## config.mk

```make
export PLATFORM = asap7
export DESIGN_NAME = mem_arbiter_rr_flat
export DESIGN_NICKNAME = d
export VERILOG_FILES = /design/src/rtl/mem_arbiter_rr_pkg.sv /design/src/rtl/mem_arbiter_rr_if.sv /design/src/rtl/mem_arbiter_rr_rr_pick.sv /design/src/rtl/mem_arbiter_rr.sv /design/src/flat_wrapper.sv
export SDC_FILE = /design/constraint.sdc
export NUM_CORES = 1
export LEC_CHECK = 0
export BUFFER_PORTS_ARGS = -buffer_cell BUFx4_ASAP7_75t_R
export CAP_MARGIN = 20
export CORE_MARGIN = 0.75
export CORE_UTILIZATION = 50
export CORNER = WC
export DETAILED_ROUTE_END_ITERATION = 10
export MAX_ROUTING_LAYER = M5
export PLACE_DENSITY = 0.82
export SETUP_SLACK_MARGIN = 40.0
export SYNTH_ARGS = -nofsm -noshare
export SYNTH_HDL_FRONTEND = slang
export SYNTH_SLANG_ARGS = --single-unit
```

## constraint.sdc

```tcl
# times in ps, capacitances in fF
create_clock -name clk -period 1150 [get_ports clk]
set_clock_uncertainty 5 [all_clocks]
set_input_delay 230 -clock clk [delete_from_list [all_inputs] [get_ports clk]]
set_output_delay 230 -clock clk [all_outputs]
set_load 3 [all_outputs]
```

## src/rtl/mem_arbiter_rr_pkg.sv

```systemverilog
// mem_arb_pkg: shared types and constants for the round-robin memory arbiter.
//   arb_state_t    : arbiter FSM states (IDLE -> BUSY -> ACK -> IDLE).
//   ARB_MODE_RR    : round-robin arbitration with bounded burst lock.
//   ARB_MODE_FIXED : fixed priority, lowest port index wins.
package mem_arb_pkg;

  typedef enum logic [1:0] {
    IDLE = 2'd0,
    BUSY = 2'd1,
    ACK  = 2'd2
  } arb_state_t;

  localparam logic ARB_MODE_RR    = 1'b0;
  localparam logic ARB_MODE_FIXED = 1'b1;

endpackage

```

## src/rtl/mem_arbiter_rr_if.sv

```systemverilog
// mem_arbiter_rr_if: request-side and memory-side bus of the arbiter.
//   req_valid/req_we/req_addr/req_wdata : packed per-port requests (port i at slice i)
//   req_ack/rdata                       : one-hot completion pulse and read data
//   grant_idx/busy                      : last granted port, transaction in flight
//   mem_sel/mem_we/mem_addr/mem_wdata   : single memory port strobe and fields
//   mem_ready/mem_rdata                 : memory completion and read data
// Modports: slave = arbiter view, master = requesters + memory view.
interface mem_arbiter_rr_if #(
  parameter int NUM_PORTS  = 9,
  parameter int ADDR_WIDTH = 16,
  parameter int DATA_WIDTH = 32
);
  localparam int IDX_W = (NUM_PORTS > 1) ? $clog2(NUM_PORTS) : 1;

  logic [NUM_PORTS-1:0]            req_valid;
  logic [NUM_PORTS-1:0]            req_we;
  logic [NUM_PORTS*ADDR_WIDTH-1:0] req_addr;
  logic [NUM_PORTS*DATA_WIDTH-1:0] req_wdata;
  logic [NUM_PORTS-1:0]            req_ack;
  logic [DATA_WIDTH-1:0]           rdata;
  logic [IDX_W-1:0]                grant_idx;
  logic                            busy;
  logic                            mem_sel;
  logic                            mem_we;
  logic [ADDR_WIDTH-1:0]           mem_addr;
  logic [DATA_WIDTH-1:0]           mem_wdata;
  logic                            mem_ready;
  logic [DATA_WIDTH-1:0]           mem_rdata;

  modport slave (
    input  req_valid, req_we, req_addr, req_wdata, mem_ready, mem_rdata,
    output req_ack, rdata, grant_idx, busy, mem_sel, mem_we, mem_addr, mem_wdata
  );

  modport master (
    output req_valid, req_we, req_addr, req_wdata, mem_ready, mem_rdata,
    input  req_ack, rdata, grant_idx, busy, mem_sel, mem_we, mem_addr, mem_wdata
  );

endinterface

```

## src/rtl/mem_arbiter_rr_rr_pick.sv

```systemverilog
// rr_pick: combinational first-requester search.
//   req_i   : request vector
//   start_i : port where the circular scan begins (ignored when fixed_i)
//   fixed_i : 1 = scan from port 0 (fixed priority)
//   found_o : some request is set
//   idx_o   : index of the first requester found
module rr_pick #(
  parameter int NUM_PORTS = 9,
  parameter int IDX_W     = (NUM_PORTS > 1) ? $clog2(NUM_PORTS) : 1
) (
  input  logic [NUM_PORTS-1:0] req_i,
  input  logic [IDX_W-1:0]     start_i,
  input  logic                 fixed_i,
  output logic                 found_o,
  output logic [IDX_W-1:0]     idx_o
);

  logic [IDX_W-1:0] p_s;

  // Circular scan; the wrap to port 0 is an explicit compare so that a
  // non-power-of-two port count never aliases onto unused indices.
  always_comb begin
    found_o = 1'b0;
    idx_o   = '0;
    p_s     = '0;
    if (fixed_i || (int'(start_i) >= NUM_PORTS)) begin
      p_s = '0;
    end else begin
      p_s = start_i;
    end
    for (int k = 0; k < NUM_PORTS; k++) begin
      if (!found_o && req_i[p_s]) begin
        found_o = 1'b1;
        idx_o   = p_s;
      end else begin
        found_o = found_o;
      end
      if (p_s == IDX_W'(NUM_PORTS - 1)) begin
        p_s = '0;
      end else begin
        p_s = p_s + IDX_W'(1);
      end
    end
  end

endmodule

```

## src/rtl/mem_arbiter_rr.sv

```systemverilog
// mem_arbiter_rr: N-port to single memory port arbiter.
//   clk  : clock
//   rst  : synchronous active-low reset
//   bus  : mem_arbiter_rr_if.slave (requests, acks, memory port)
// One transaction at a time: IDLE picks a winner and latches its fields,
// BUSY holds the memory strobe until mem_ready, ACK pulses req_ack for one cycle.
// Round-robin mode lets the last granted port keep the grant for up to
// MAX_BURST consecutive transactions; fixed mode always favours port 0.
module mem_arbiter_rr
  import mem_arb_pkg::*;
#(
  parameter int NUM_PORTS  = 9,
  parameter int ADDR_WIDTH = 16,
  parameter int DATA_WIDTH = 32,
  parameter int MAX_BURST  = 4,
  parameter int FIXED_PRIO = 0
) (
  input logic             clk,
  input logic             rst,
  mem_arbiter_rr_if.slave bus
);

  localparam int               IDX_W      = (NUM_PORTS > 1) ? $clog2(NUM_PORTS) : 1;
  localparam int               BCNT_W     = $clog2(MAX_BURST) + 1;
  localparam logic [BCNT_W-1:0] BURST_LAST = BCNT_W'(MAX_BURST - 1);
  localparam logic             MODE       = (FIXED_PRIO != 0) ? ARB_MODE_FIXED : ARB_MODE_RR;

  arb_state_t             state_q, state_d;
  logic                   mem_sel_q, mem_sel_d;
  logic                   mem_we_q, mem_we_d;
  logic [ADDR_WIDTH-1:0]  mem_addr_q, mem_addr_d;
  logic [DATA_WIDTH-1:0]  mem_wdata_q, mem_wdata_d;
  logic [DATA_WIDTH-1:0]  rdata_q, rdata_d;
  logic [NUM_PORTS-1:0]   req_ack_q, req_ack_d;
  logic [IDX_W-1:0]       grant_idx_q, grant_idx_d;
  logic                   busy_q, busy_d;
  logic [IDX_W-1:0]       rr_ptr_q, rr_ptr_d;
  logic [BCNT_W-1:0]      burst_cnt_q, burst_cnt_d;
  // grant_idx is 0 after reset without any grant having happened; this flag
  // keeps that reset value from being mistaken for an ongoing burst.
  logic                   granted_q, granted_d;

  logic                   pick_found_s;
  logic [IDX_W-1:0]       pick_idx_s;
  logic                   burst_hit_s;
  logic [IDX_W-1:0]       win_s;

  rr_pick #(
    .NUM_PORTS (NUM_PORTS),
    .IDX_W     (IDX_W)
  ) u_pick (
    .req_i   (bus.req_valid),
    .start_i (rr_ptr_q),
    .fixed_i (MODE == ARB_MODE_FIXED),
    .found_o (pick_found_s),
    .idx_o   (pick_idx_s)
  );

  // Burst continuation test and final winner.
  always_comb begin
    burst_hit_s = 1'b0;
    win_s       = pick_idx_s;
    if ((MODE == ARB_MODE_RR) && granted_q && (burst_cnt_q < BURST_LAST) &&
        bus.req_valid[grant_idx_q]) begin
      burst_hit_s = 1'b1;
      win_s       = grant_idx_q;
    end else begin
      burst_hit_s = 1'b0;
      win_s       = pick_idx_s;
    end
  end

  // FSM next state and next values of every registered output.
  always_comb begin
    state_d     = state_q;
    mem_sel_d   = mem_sel_q;
    mem_we_d    = mem_we_q;
    mem_addr_d  = mem_addr_q;
    mem_wdata_d = mem_wdata_q;
    rdata_d     = rdata_q;
    req_ack_d   = '0;
    grant_idx_d = grant_idx_q;
    busy_d      = busy_q;
    rr_ptr_d    = rr_ptr_q;
    burst_cnt_d = burst_cnt_q;
    granted_d   = granted_q;
    case (state_q)
      IDLE: begin
        if (pick_found_s) begin
          grant_idx_d = win_s;
          mem_addr_d  = bus.req_addr[win_s*ADDR_WIDTH +: ADDR_WIDTH];
          mem_wdata_d = bus.req_wdata[win_s*DATA_WIDTH +: DATA_WIDTH];
          mem_we_d    = bus.req_we[win_s];
          mem_sel_d   = 1'b1;
          busy_d      = 1'b1;
          granted_d   = 1'b1;
          state_d     = BUSY;
          if (MODE == ARB_MODE_FIXED) begin
            rr_ptr_d    = '0;
            burst_cnt_d = '0;
          end else if (burst_hit_s) begin
            burst_cnt_d = burst_cnt_q + BCNT_W'(1);
          end else begin
            burst_cnt_d = '0;
            if (pick_idx_s == IDX_W'(NUM_PORTS - 1)) begin
              rr_ptr_d = '0;
            end else begin
              rr_ptr_d = pick_idx_s + IDX_W'(1);
            end
          end
        end else begin
          state_d = IDLE;
        end
      end
      BUSY: begin
        if (bus.mem_ready) begin
          mem_sel_d              = 1'b0;
          req_ack_d[grant_idx_q] = 1'b1;
          state_d                = ACK;
          if (!mem_we_q) begin
            rdata_d = bus.mem_rdata;
          end else begin
            rdata_d = rdata_q;
          end
        end else begin
          state_d = BUSY;
        end
      end
      ACK: begin
        busy_d  = 1'b0;
        state_d = IDLE;
      end
      default: begin
        mem_sel_d = 1'b0;
        busy_d    = 1'b0;
        state_d   = IDLE;
      end
    endcase
  end

  // State and output registers; reset abandons any transaction in flight.
  always_ff @(posedge clk) begin
    if (!rst) begin
      state_q     <= IDLE;
      mem_sel_q   <= 1'b0;
      mem_we_q    <= 1'b0;
      mem_addr_q  <= '0;
      mem_wdata_q <= '0;
      rdata_q     <= '0;
      req_ack_q   <= '0;
      grant_idx_q <= '0;
      busy_q      <= 1'b0;
      rr_ptr_q    <= '0;
      burst_cnt_q <= '0;
      granted_q   <= 1'b0;
    end else begin
      state_q     <= state_d;
      mem_sel_q   <= mem_sel_d;
      mem_we_q    <= mem_we_d;
      mem_addr_q  <= mem_addr_d;
      mem_wdata_q <= mem_wdata_d;
      rdata_q     <= rdata_d;
      req_ack_q   <= req_ack_d;
      grant_idx_q <= grant_idx_d;
      busy_q      <= busy_d;
      rr_ptr_q    <= rr_ptr_d;
      burst_cnt_q <= burst_cnt_d;
      granted_q   <= granted_d;
    end
  end

  assign bus.mem_sel   = mem_sel_q;
  assign bus.mem_we    = mem_we_q;
  assign bus.mem_addr  = mem_addr_q;
  assign bus.mem_wdata = mem_wdata_q;
  assign bus.rdata     = rdata_q;
  assign bus.req_ack   = req_ack_q;
  assign bus.grant_idx = grant_idx_q;
  assign bus.busy      = busy_q;

endmodule

```

## src/flat_wrapper.sv

```systemverilog
// flat-port wrapper written by rule: the top's interface ports become plain ports
module mem_arbiter_rr_flat import mem_arb_pkg::*;
#(
  parameter int NUM_PORTS  = 9,
  parameter int ADDR_WIDTH = 16,
  parameter int DATA_WIDTH = 32,
  parameter int MAX_BURST  = 4,
  parameter int FIXED_PRIO = 0
)
  (clk, rst, bus_req_valid, bus_req_we, bus_req_addr, bus_req_wdata, bus_mem_ready, bus_mem_rdata, bus_req_ack, bus_rdata, bus_grant_idx, bus_busy, bus_mem_sel, bus_mem_we, bus_mem_addr, bus_mem_wdata);
  mem_arbiter_rr_if #(.NUM_PORTS(NUM_PORTS), .ADDR_WIDTH(ADDR_WIDTH), .DATA_WIDTH(DATA_WIDTH)) bus_i ();
  input logic clk;
  input logic rst;
  input wire logic [$bits(bus_i.req_valid)-1:0] bus_req_valid;
  input wire logic [$bits(bus_i.req_we)-1:0] bus_req_we;
  input wire logic [$bits(bus_i.req_addr)-1:0] bus_req_addr;
  input wire logic [$bits(bus_i.req_wdata)-1:0] bus_req_wdata;
  input wire logic [$bits(bus_i.mem_ready)-1:0] bus_mem_ready;
  input wire logic [$bits(bus_i.mem_rdata)-1:0] bus_mem_rdata;
  output wire logic [$bits(bus_i.req_ack)-1:0] bus_req_ack;
  output wire logic [$bits(bus_i.rdata)-1:0] bus_rdata;
  output wire logic [$bits(bus_i.grant_idx)-1:0] bus_grant_idx;
  output wire logic [$bits(bus_i.busy)-1:0] bus_busy;
  output wire logic [$bits(bus_i.mem_sel)-1:0] bus_mem_sel;
  output wire logic [$bits(bus_i.mem_we)-1:0] bus_mem_we;
  output wire logic [$bits(bus_i.mem_addr)-1:0] bus_mem_addr;
  output wire logic [$bits(bus_i.mem_wdata)-1:0] bus_mem_wdata;
  assign bus_i.req_valid = bus_req_valid;
  assign bus_i.req_we = bus_req_we;
  assign bus_i.req_addr = bus_req_addr;
  assign bus_i.req_wdata = bus_req_wdata;
  assign bus_i.mem_ready = bus_mem_ready;
  assign bus_i.mem_rdata = bus_mem_rdata;
  assign bus_req_ack = bus_i.req_ack;
  assign bus_rdata = bus_i.rdata;
  assign bus_grant_idx = bus_i.grant_idx;
  assign bus_busy = bus_i.busy;
  assign bus_mem_sel = bus_i.mem_sel;
  assign bus_mem_we = bus_i.mem_we;
  assign bus_mem_addr = bus_i.mem_addr;
  assign bus_mem_wdata = bus_i.mem_wdata;
  mem_arbiter_rr #(.NUM_PORTS(NUM_PORTS), .ADDR_WIDTH(ADDR_WIDTH), .DATA_WIDTH(DATA_WIDTH), .MAX_BURST(MAX_BURST), .FIXED_PRIO(FIXED_PRIO)) u_core (.clk(clk), .rst(rst), .bus(bus_i));
endmodule
```

---- Word-level counts from Yosys, hierarchy flattened ----
Index checks and enable logic that the tools add are counted.
word-level totals
  output and inout port bits .............. 96
  register bits after elaboration ......... 106
  bits of input ports ..................... 485
operators by class
  shift operators ......................... 2
  mux-type cells .......................... 62
  bitwise logic cells ..................... 4
  add/sub/neg operators ................... 10
  magnitude comparators ................... 14
  equal/unequal tests ..................... 13
  reductions and logical operators ........ 26
operators by type and width
  operator             count
  $shiftx 288x10->32   1
  $shiftx 144x9->16    1
  $mux 4               20
  $lt 4x5->1 const B   11
  $bmux 1 s4           11
  $add 4x1->4 const B  9
  $eq 4x4->1 const B   9
  $mux 1               25
  $reduce_and 3->1     4
  $logic_and 1x1->1    11
  $logic_not 1->1      8
  $demux 1 s4          1
  $ge 4x1->1 const B   1
  $ge 4x4->1 const B   1
  $not 1->1            4
  $pmux 2 s2           1
  $reduce_and 2->1     2
  $add 3x1->3 const B  1
  $lt 3x2->1 const B   1
  $mux 3               1
  $pmux 1 s3           1
  $eq 2x1->1 const B   1
  $eq 2x2->1 const B   1
  $logic_not 2->1      1
  other kinds (4)      4

---- Depth between registers and ports, before layout ----
Gate-level depths: netlist of run 1.
  depth in word-level cells ............... 32
  depth in mapped cells ................... 19
  gate-level depth less buffers ........... 12

---- Modules after synthesis ----
From an unflattened synthesis of run 1, not the netlist that was laid out.
second synthesis, totals
  cell total of the unflattened synthesis .. 1597
  area, all modules ....................... 181.623 sq um
modules (own cells, without submodules)
  module          cells an instance  instances  sequential area each (sq um)  area each (sq um)
  mem_arbiter_rr  1280               1          30.618                        147.681
  rr_pick         317                1          0.000                         33.942

---- Worst setup path after synthesis of run 1 ----
OpenSTA, ideal clock, no wires.
  kind .................................... input -> register
  start point ............................. input bus_req_valid[4]
  end point ............................... register u_core.mem_addr_q[14] (netlist: u_core.bus.mem_addr[14])
  setup time .............................. 28.4 ps
  data arrival time ....................... 991.6 ps
  setup slack ............................. 125.0 ps
  cell stages on the path ................. 17
  path buffers ............................ 5
  cells stage by stage .................... BUFx2 > AND2x2 > AO31x2 > AO221x1 > AO32x1 > BUFx2 > AO22x1 > OR4x1 > OR4x1 > BUFx3 > AND3x1 > AO32x1 > BUFx2 > NAND2x1 > BUFx2 > OA221x2 > OA221x2
on the way
  longest elaborated chain between the ends .. 29
  elaborated cells between the ends (all ways) .. 58
ends and longest elaborated chain
  item                          RTL line                      RTL
  start, declared               flat_wrapper.sv:14            input wire logic [$bits(bus_i.req_valid)-1:0] bus_req_valid;
  $bmux 1 s4                    mem_arbiter_rr_rr_pick.sv:32  if (!found_o && req_i[p_s]) begin
  $mux 1 (not written as such)  mem_arbiter_rr_rr_pick.sv:32
  $mux 1                        mem_arbiter_rr_rr_pick.sv:32
  $logic_not 1->1               mem_arbiter_rr_rr_pick.sv:32
  $logic_and 1x1->1             mem_arbiter_rr_rr_pick.sv:32
  $mux 1                        mem_arbiter_rr_rr_pick.sv:32
  $logic_not 1->1               mem_arbiter_rr_rr_pick.sv:32
  $logic_and 1x1->1             mem_arbiter_rr_rr_pick.sv:32
  (+13 left out)                n/a
  $logic_not 1->1               mem_arbiter_rr_rr_pick.sv:32
  $logic_and 1x1->1             mem_arbiter_rr_rr_pick.sv:32
  $mux 1                        mem_arbiter_rr_rr_pick.sv:32
  $logic_not 1->1               mem_arbiter_rr_rr_pick.sv:32
  $logic_and 1x1->1             mem_arbiter_rr_rr_pick.sv:32
  $mux 4                        mem_arbiter_rr_rr_pick.sv:32
  $mux 4                        mem_arbiter_rr.sv:63          if ((MODE == ARB_MODE_RR) && granted_q && (burst_cnt_q < BURST_LAST) &&
  $shiftx 144x9->16             mem_arbiter_rr.sv:91          mem_addr_d = bus.req_addr[win_s*ADDR_WIDTH +: ADDR_WIDTH];
  end signal, assigned          mem_arbiter_rr.sv:160         mem_addr_q <= mem_addr_d;
  end, declared                 mem_arbiter_rr.sv:31          logic [ADDR_WIDTH-1:0] mem_addr_q, mem_addr_d;
Parallel ways exist; a longest one is shown, timed or not. The select of a mux whose other input is x is not followed.
A chain may end at the register's enable or synchronous reset.

---- Worst setup path in the final report of run 1 ----
  start point ............................. register u_core.rr_ptr_q[1]
  end point ............................... register u_core.mem_wdata_q[15] (netlist: u_core.bus.mem_wdata[15])
on the way
  longest elaborated chain between the ends .. 31
  elaborated cells between the ends (all ways) .. 81
ends and longest elaborated chain
  item                                                                  RTL line                      RTL
  start, declared                                                       mem_arbiter_rr.sv:37          logic [IDX_W-1:0] rr_ptr_q, rr_ptr_d;
  start signal, assigned                                                mem_arbiter_rr.sv:166         rr_ptr_q <= rr_ptr_d;
  $ge 4x4->1                                                            mem_arbiter_rr_rr_pick.sv:26  if (fixed_i || (int'(start_i) >= NUM_PORTS)) begin
  $mux 4 *                                                              mem_arbiter_rr_rr_pick.sv:26
  parallel branches: the longest is 29 deep, another holds $add 4x1->4  n/a
  end signal, assigned                                                  mem_arbiter_rr.sv:161         mem_wdata_q <= mem_wdata_d;
  end, declared                                                         mem_arbiter_rr.sv:32          logic [DATA_WIDTH-1:0] mem_wdata_q, mem_wdata_d;
Every way passes the cells marked *. The select of a mux whose other input is x is not followed.

==> impl_metrics.ini, run 1 <==
[sta]
fmax_ghz = 0.934
finalCritPeriodShare = 0.931
grt_setup_unrepaired = no
hold_violations = 0
layout_min_cycle_time_ps = 1070
holdWs_ps = 81.8
setup_ws_ps = 79.5
setup_violations = 0
tns_ps = 0
tightest_slew_ps = 245
slew_viol_final = 0
slew_headroom = 0.235

[synthesis]
synthDistinctLibCells = 44
yosysSeqAreaShare = 0.170
synth_compound_area_frac = 0.457
synthXorXnorAreaFrac = 0.00178
yosys.area.top_type = DFFHQNx1
post_synth.cell_area_avg_sq_um = 0.116
synth_fa_ha_area_frac = 0
syn_area_sq_um = 180
synthFlopType = DFFHQNx1
post-synth-top-count-cell = BUFx2
syn-num-nets = 2035
netlist_instances = 1550
synthArstFlopShare = 0
yosys_warnings = 1
synth_comb_area_leader = compound AO/OA/AOI/OAI gates
synth_common_cells = BUFx2, AO21x1, OA21x2, AND3x1, AND2x2
synth-simple-area-share = 0.251
ys_ff_latch = 105
synth_top_area_frac = 0.170
netlist_top_cells_area = DFFHQNx1, OA221x2, BUFx2

[setup_path]
critical_path_class = flip-flop to flip-flop
end_kind = flip-flop
cp.required_ps = 1227
startpoint_type = flip-flop
worstPathMaxFanout = 31
cp.arrival_ps = 1147

[cells_and_area]
area_growth_pct = 29.9
diodes = 0
layout.nets = 2455
drive_gt1_frac = 0.558
fill_cells = 1931

[clock_network]
clock-sinks = 105
h-tree-depth = 3
numCtsBuffers = 9
path_clk_slew_ps = 51
cts_hold_buf = 0
cts_tree = built
cts_root_buffer = BUFx4
clk_latency_ps = 101
post_cts.repair.setup_buffers = 0
clockBufferDepth = 2
cts_resized = 0

[min_path]
hold_path_class = flip-flop to flip-flop

[grt]
grt_pass1_vias = 16200
grt_usage = 0.241
grt-ovfl-total = 0
grt_pass1_wl_microns = 9590
grt_max_degree = 67

[pwr]
p_leak_nw = 2980
pwr_density_cell_nw_per_um2 = 5740
vdd_ir_drop_max_mv = 3.58

[routing]
vias = 18600
drc = 0
dr.pass1.iters = 4
drt_iter0_drc = 424
via_per_inst = 8.78
ant_nets = 0
wl_per_cell_microns = 3.20
wl_microns = 6770

[outcome]
outcome = finished, final reports clean

[floorplan]
initial_core_util = 0.502
die_w_microns = 20.5
dieArea_sq_um = 419
num_io_pins = 581
rows = 70
coreArea_sq_um = 358
fp.dieH_microns = 20.5

[placement]
io_buffers = 580
place_congestion = 0.750
pre_cts_slack_ps = 51.5
place_hpwl_microns = 5260

[run]
cap_violations = 0
## cell type report
cell class                 count  area (sq um)  share of cell area
clock inverter                 4          1.20             0.00512
timing repair buffer         621          62.9               0.269
clock buffer                  12          1.87             0.00799
sequential                   105          30.6               0.131
tap                          140          4.08              0.0175
multi-input combinational   1114           128               0.546
inverter                     119          5.26              0.0225
## report_power, final
group	leakage [nW]	switching (W)	internal, W
clock network	45.3	0.0000343	0.0000282
logic	2650	0.000588	0.000552
registers	287	0.0000129	0.000125
total	2980	0.000635	0.000705
## worst max-delay path, cell delays in order, from the launching register on
cell	delay (ps)
DFFHQNx1	166
INVx2	79
AND2x2	61
AO221x1	51
AO32x1	78
AOI22x1	49
AND4x1	100
AND4x1	72
OR3x1	70
OA31x2	75
BUFx2	98
AND3x1	64
OR3x1	28
OA221x2	32
## per-stage QoR
| step | area [sq um] | std cells | total power [W] | utilization |
|---|---|---|---|---|
| 6_report | 234 | 2115 | 0.00134 | 0.652 |
| 3_5_place_dp | 231 | 2099 | 0.00126 | 0.644 |
| 3_3_place_gp | 231 | 2099 | 0.00125 | 0.644 |
| 2_1_floorplan | 180 | 1550 | 0.00111 | - |
| 5_1_grt | 234 | 2115 | 0.00138 | 0.652 |
| 4_1_cts | 234 | 2115 | 0.00132 | 0.652 |
## kinds of logic (layout without fill, tap and decap cells)
logic type / Yosys count / count (layout)
XOR/XNOR: 2 / 2
AO/OA/AOI/OAI: 614 / 614
flip-flops: 105 / 105
AND/OR/NAND/NOR: 498 / 498
buffers and inverters: 331 / 756
## metal layers
| layer | up-vias | wire length, microns | share of wire | track usage |
|---|---|---|---|---|
| M1 | 6607 | - | - | - |
| M2 | 9464 | 2020 | 0.30 | 0.391 |
| M3 | 2039 | 2930 | 0.43 | 0.344 |
| M4 | 464 | 1230 | 0.18 | 0.0931 |
| M5 | 0 | 587 | 0.087 | 0.0868 |
| M6 | 0 | 0 | 0 | - |
| M7 | - | 0 | 0 | - |
## cells in the final DEF, fill, tap and decap left out, types with 11 or more instances in the layout
cell | Yosys | routed
BUFx5 | 0 | 12
AO22x1 | 66 | 66
OR4x1 | 30 | 30
BUFx2 | 189 | 22
OR2x2 | 11 | 11
AO221x1 | 28 | 28
BUFx4 | 0 | 589
NAND2x1 | 65 | 65
AO32x1 | 31 | 30
AND3x1 | 124 | 124
OA221x2 | 80 | 80
NOR2x1 | 15 | 15
AO211x2 | 18 | 18
DFFHQNx1 | 105 | 103
AND4x1 | 23 | 23
OA31x2 | 19 | 19
OA21x2 | 132 | 132
OR3x1 | 100 | 100
INVx1 | 115 | 115
OA211x2 | 64 | 64
AO21x1 | 133 | 131
AND2x2 | 118 | 118
## path summary, 6_finish.rpt
check | startpoint | endpoint | slack [ps] | depth (start not counted)
worst min register to register | u_core.granted_q$_SDFFE_PN0P_ | u_core.granted_q$_SDFFE_PN0P_ | 82 | 1
worst min-delay path | u_core.granted_q$_SDFFE_PN0P_ | u_core.granted_q$_SDFFE_PN0P_ | 82 | 1
worst max-delay path | u_core.rr_ptr_q[1]$_SDFFE_PN0P_ | u_core.bus.mem_wdata[15]$_SDFFE_PN0P_ | 80 | 13
worst max register to register | u_core.rr_ptr_q[1]$_SDFFE_PN0P_ | u_core.bus.mem_wdata[15]$_SDFFE_PN0P_ | 80 | 13
## state kept, by name, summed over array words and instances (netlist names), 2 cells and up
register / cells
u_core.bus.grant_idx: 4
u_core.burst_cnt_q: 2
u_core.bus.rdata: 32
u_core.bus.mem_wdata: 32
u_core.bus.mem_addr: 16
u_core.state_q: 2
u_core.bus.req_ack: 9
u_core.rr_ptr_q: 4
Power figures use the tool's default switching activity.
==> run 2, diff against run 1 <==
CORE_UTILIZATION = 46   (was 50)
PLACE_DENSITY = 0.8   (was 0.82)
clock period = 920 ps   (was 1150 ps; I/O delays follow)
==> impl_metrics.ini, run 2 (synthesis gave the netlist of run 1 again) <==
[outcome]
outcome = finished, final reports clean

[grt]
grt_usage = 0.235
grt-ovfl-total = 0
grt_max_degree = 65
grt_pass1_vias = 17000
grt_pass1_wl_microns = 10200

[clock_network]
cts_root_buffer = BUFx4
clockBufferDepth = 2
h-tree-depth = 3
numCtsBuffers = 9
clk_latency_ps = 106
cts_tree = built
path_clk_slew_ps = 54
clock-sinks = 105
cts_hold_buf = 0

[routing]
via_per_inst = 8.55
drc = 0
dr.pass1.iters = 4
vias = 19300
wl_per_cell_microns = 3.14
wl_microns = 7100
ant_nets = 0
drt_iter0_drc = 601

[floorplan]
fp.dieH_microns = 21.3
dieArea_sq_um = 453
die_w_microns = 21.3
coreArea_sq_um = 390
num_io_pins = 581
initial_core_util = 0.462
rows = 73

[setup_path]
worstSetupStartpoint = u_core.rr_ptr_q[2]$_SDFFE_PN0P_
startpoint_type = flip-flop
rrSetupSlack_ps = 7
end_kind = flip-flop
critical_path_class = flip-flop to flip-flop
worstPathMaxFanout = 51
r2r-start = u_core.rr_ptr_q[2]$_SDFFE_PN0P_
cp.arrival_ps = 1013
cp.required_ps = 1021

[placement]
pre_cts_slack_ps = -37.2
io_buffers = 580
place_congestion = 0.760
place_hpwl_microns = 5570

[sta]
fmax_ghz = 1.10
layout_min_cycle_time_ps = 913
tightest_slew_ps = 220
setup_ws_ps = 7.40
grt_setup_unrepaired = yes
hold_violations = 0
finalCritPeriodShare = 0.992
setup_violations = 0
slew_viol_final = 0
slew_headroom = 0.313

[cells_and_area]
layout_common_cells = BUFx4, OA21x2, AO21x1
final_common_cell = BUFx4
diodes = 0
area_growth_pct = 38.9
drive_gt1_frac = 0.592
layout.nets = 2593

[min_path]
min_from = u_core.granted_q$_SDFFE_PN0P_
hold_path_class = flip-flop to flip-flop

[run]
cap_violations = 0
==> run 2: cell types whose count changed in the layout (fill, tap and decap cells not counted), sizes merged <==
cell	previous run	this run
BUF	633	770
CKINVDC	3	2
INV	120	122
==> run 2: routing by layer <==
layer  vias up  wire length (microns)  global-route usage
M4         487                   1180              0.0815
M3        2099                   3210               0.347
M1        6883                      -                   -
M6           0                      0                   -
M5           0                    514              0.0748
M2        9846                   2200               0.382
M7           -                      0                   -
==> run 2: final cells by class <==
type | instances | area [sq um]
clock buffers | 11 | 1.43
clock inverters | 5 | 0.991
fillers | 2063 | 140
inverters | 119 | 5.31
multi-input cells | 1114 | 128
flip-flops and latches | 105 | 30.7
well taps | 146 | 4.26
repair buffers | 759 | 78.9
==> run 2: worst paths after layout <==
| check | depth (start not counted) | to |
|---|---|---|
| max | 14 | u_core.bus.mem_wdata[17]$_SDFFE_PN0P_ |
| min | 1 | u_core.granted_q$_SDFFE_PN0P_ |
| max reg2reg | 14 | u_core.bus.mem_wdata[17]$_SDFFE_PN0P_ |
| min reg2reg | 1 | u_core.granted_q$_SDFFE_PN0P_ |
==> run 2: worst max-delay path: stages, from the launching register on <==
cell	delay [ps]
DFFHQNx2	129
BUFx6f	51
AND2x2	49
AND2x2	39
OA211x2	48
OR4x1	77
AND3x2	46
OR3x1	55
OR4x1	83
AND3x1	35
AO32x2	70
BUFx12f	41
AO221x1	61
AND3x1	34
OA221x2	57
==> run 2: repair_timing <==
item / in CTS / in global routing
setup buffers: 14 / 10
endpoints found under the setup margin: 51 / 51
gates resized for setup: 54 / 19
cloned: 3 / 2
pin swaps: 3 / 22
==> run 2: metrics by stage <==
stage	instances	setup TNS, ps	hold WS (ps)	cell area, sq um	util
detailed placement	2214	-1511	81.6	242	0.621
global route	2259	-56.1	86.7	250	0.641
global placement	2214	-1098	81.2	242	0.621
CTS	2247	0	82.3	248	0.637
floorplan	1550	-334	72.6	180	-
finish	2259	0	83.8	250	0.641
Power of run 2 is not shown: default switching activity piles up to over one toggle a cycle in this logic, so the estimate is an artifact.
==> run 3, diff against run 2 <==
CORE_UTILIZATION = 47   (was 46)
CTS_BUF_LIST = BUFx4_ASAP7_75t_R   (was default)
PLACE_DENSITY = 0.81   (was 0.8)
==> impl_metrics.ini, run 3 (synthesis gave the netlist of run 1 again) <==
[setup_path]
end_kind = flip-flop
cp.required_ps = 997
cp.arrival_ps = 985
worstPathMaxFanout = 18
startpoint_type = flip-flop
critical_path_class = flip-flop to flip-flop

[clock_network]
cts_root_buffer = BUFx4
path_clk_slew_ps = 57
clock-sinks = 105
clockBufferDepth = 2
cts_tree = built
h-tree-depth = 3
numCtsBuffers = 9
clk_latency_ps = 108
cts_hold_buf = 0

[sta]
setup_ws_ps = 12.3
setup_violations = 0
slew_headroom = 0.281
tns_ps = 0
layout_min_cycle_time_ps = 908
finalCritPeriodShare = 0.987
hold_violations = 0
slew_viol_final = 0
grt_setup_unrepaired = yes
tightest_slew_ps = 230
fmax_ghz = 1.10

[cells_and_area]
layout_common_cells = BUFx4, OA21x2, AO21x1
diodes = 0
area_growth_pct = 39.2
layout.nets = 2612
final_common_cell = BUFx4
drive_gt1_frac = 0.595
instances_no_fill = 2276

[placement]
dp_cells = 2230
pre_cts_slack_ps = -24.5
place_congestion = 0.759
place_hpwl_microns = 5580
io_buffers = 580

[grt]
grt_pass1_vias = 17200
grt_max_degree = 67
grt_usage = 0.241
grt-ovfl-total = 0
grt_pass1_wl_microns = 10100

[routing]
ant_nets = 0
wl_per_cell_microns = 3.15
drc = 0
via_per_inst = 8.55
dr.pass1.iters = 4
wl_microns = 7170
drt_iter0_drc = 544
vias = 19500

[run]
cap_violations = 0

[floorplan]
coreArea_sq_um = 380
fp.dieH_microns = 21.1
dieArea_sq_um = 444
rows = 72
num_io_pins = 581
initial_core_util = 0.473
die_w_microns = 21.1

[outcome]
outcome = finished, final reports clean

[min_path]
hold_path_class = flip-flop to flip-flop
## run 3: worst paths after layout
kind,from,end,slack (ps),depth (start not counted)
setup / recovery,u_core.rr_ptr_q[0]$_SDFFE_PN0P_,u_core.bus.mem_wdata[21]$_SDFFE_PN0P_,12,17
hold / removal,u_core.granted_q$_SDFFE_PN0P_,u_core.granted_q$_SDFFE_PN0P_,86,1
setup reg to reg,u_core.rr_ptr_q[0]$_SDFFE_PN0P_,u_core.bus.mem_wdata[21]$_SDFFE_PN0P_,12,17
hold reg to reg,u_core.granted_q$_SDFFE_PN0P_,u_core.granted_q$_SDFFE_PN0P_,86,1
## run 3: per-stage QoR
step	hold slack (ps)	utilization	cell area (sq um)
global placement	80.2	0.638	242
floorplan	72.6	-	180
finish	86.5	0.659	250
detailed placement	83.1	0.638	242
global route	86.3	0.659	250
CTS	83.5	0.655	249
## run 3: critical path: stages (launching register included)
cell and delay [ps]:
DFFHQNx2 107, BUFx6f 41, BUFx12f 32, OR2x2 43, OAI22x1 25, AOI211x1 25
OA33x2 79, OA21x2 46, OR4x1 71, BUFx6f 36, OR4x1 73, NAND3x2 38
OA31x2 69, BUFx6f 41, BUFx12f 29, AND3x1 39, OR3x1 34, OA221x2 35
## run 3: area by class of cell
class / instances / area (sq um)
Timing Repair Buffer: 777 / 79.0
Fill cell: 1991 / 130
Sequential cell: 105 / 30.7
Clock inverter: 7 / 1.69
Multi-Input combinational cell: 1115 / 129
Inverter: 119 / 5.34
Tap cell: 144 / 4.20
Clock buffer: 9 / 0.919
## run 3: repair_timing
action / in CTS / in global routing
setup buffers: 16 / 6
setup endpoints to repair: 49 / 49
resized for setup: 48 / 24
cloned: 6 / 2
pin swaps: 39 / 24
## run 3: layer usage
layer	up-vias	track usage	share of wire	routed length [microns]
M1	6924	-	-	-
M2	9951	0.386	0.30	2160
M3	2075	0.364	0.45	3260
M4	506	0.0722	0.16	1140
M5	0	0.0850	0.085	607
M6	0	-	0	0
M7	-	-	0	0
Power of run 3 is left out for the same reason.
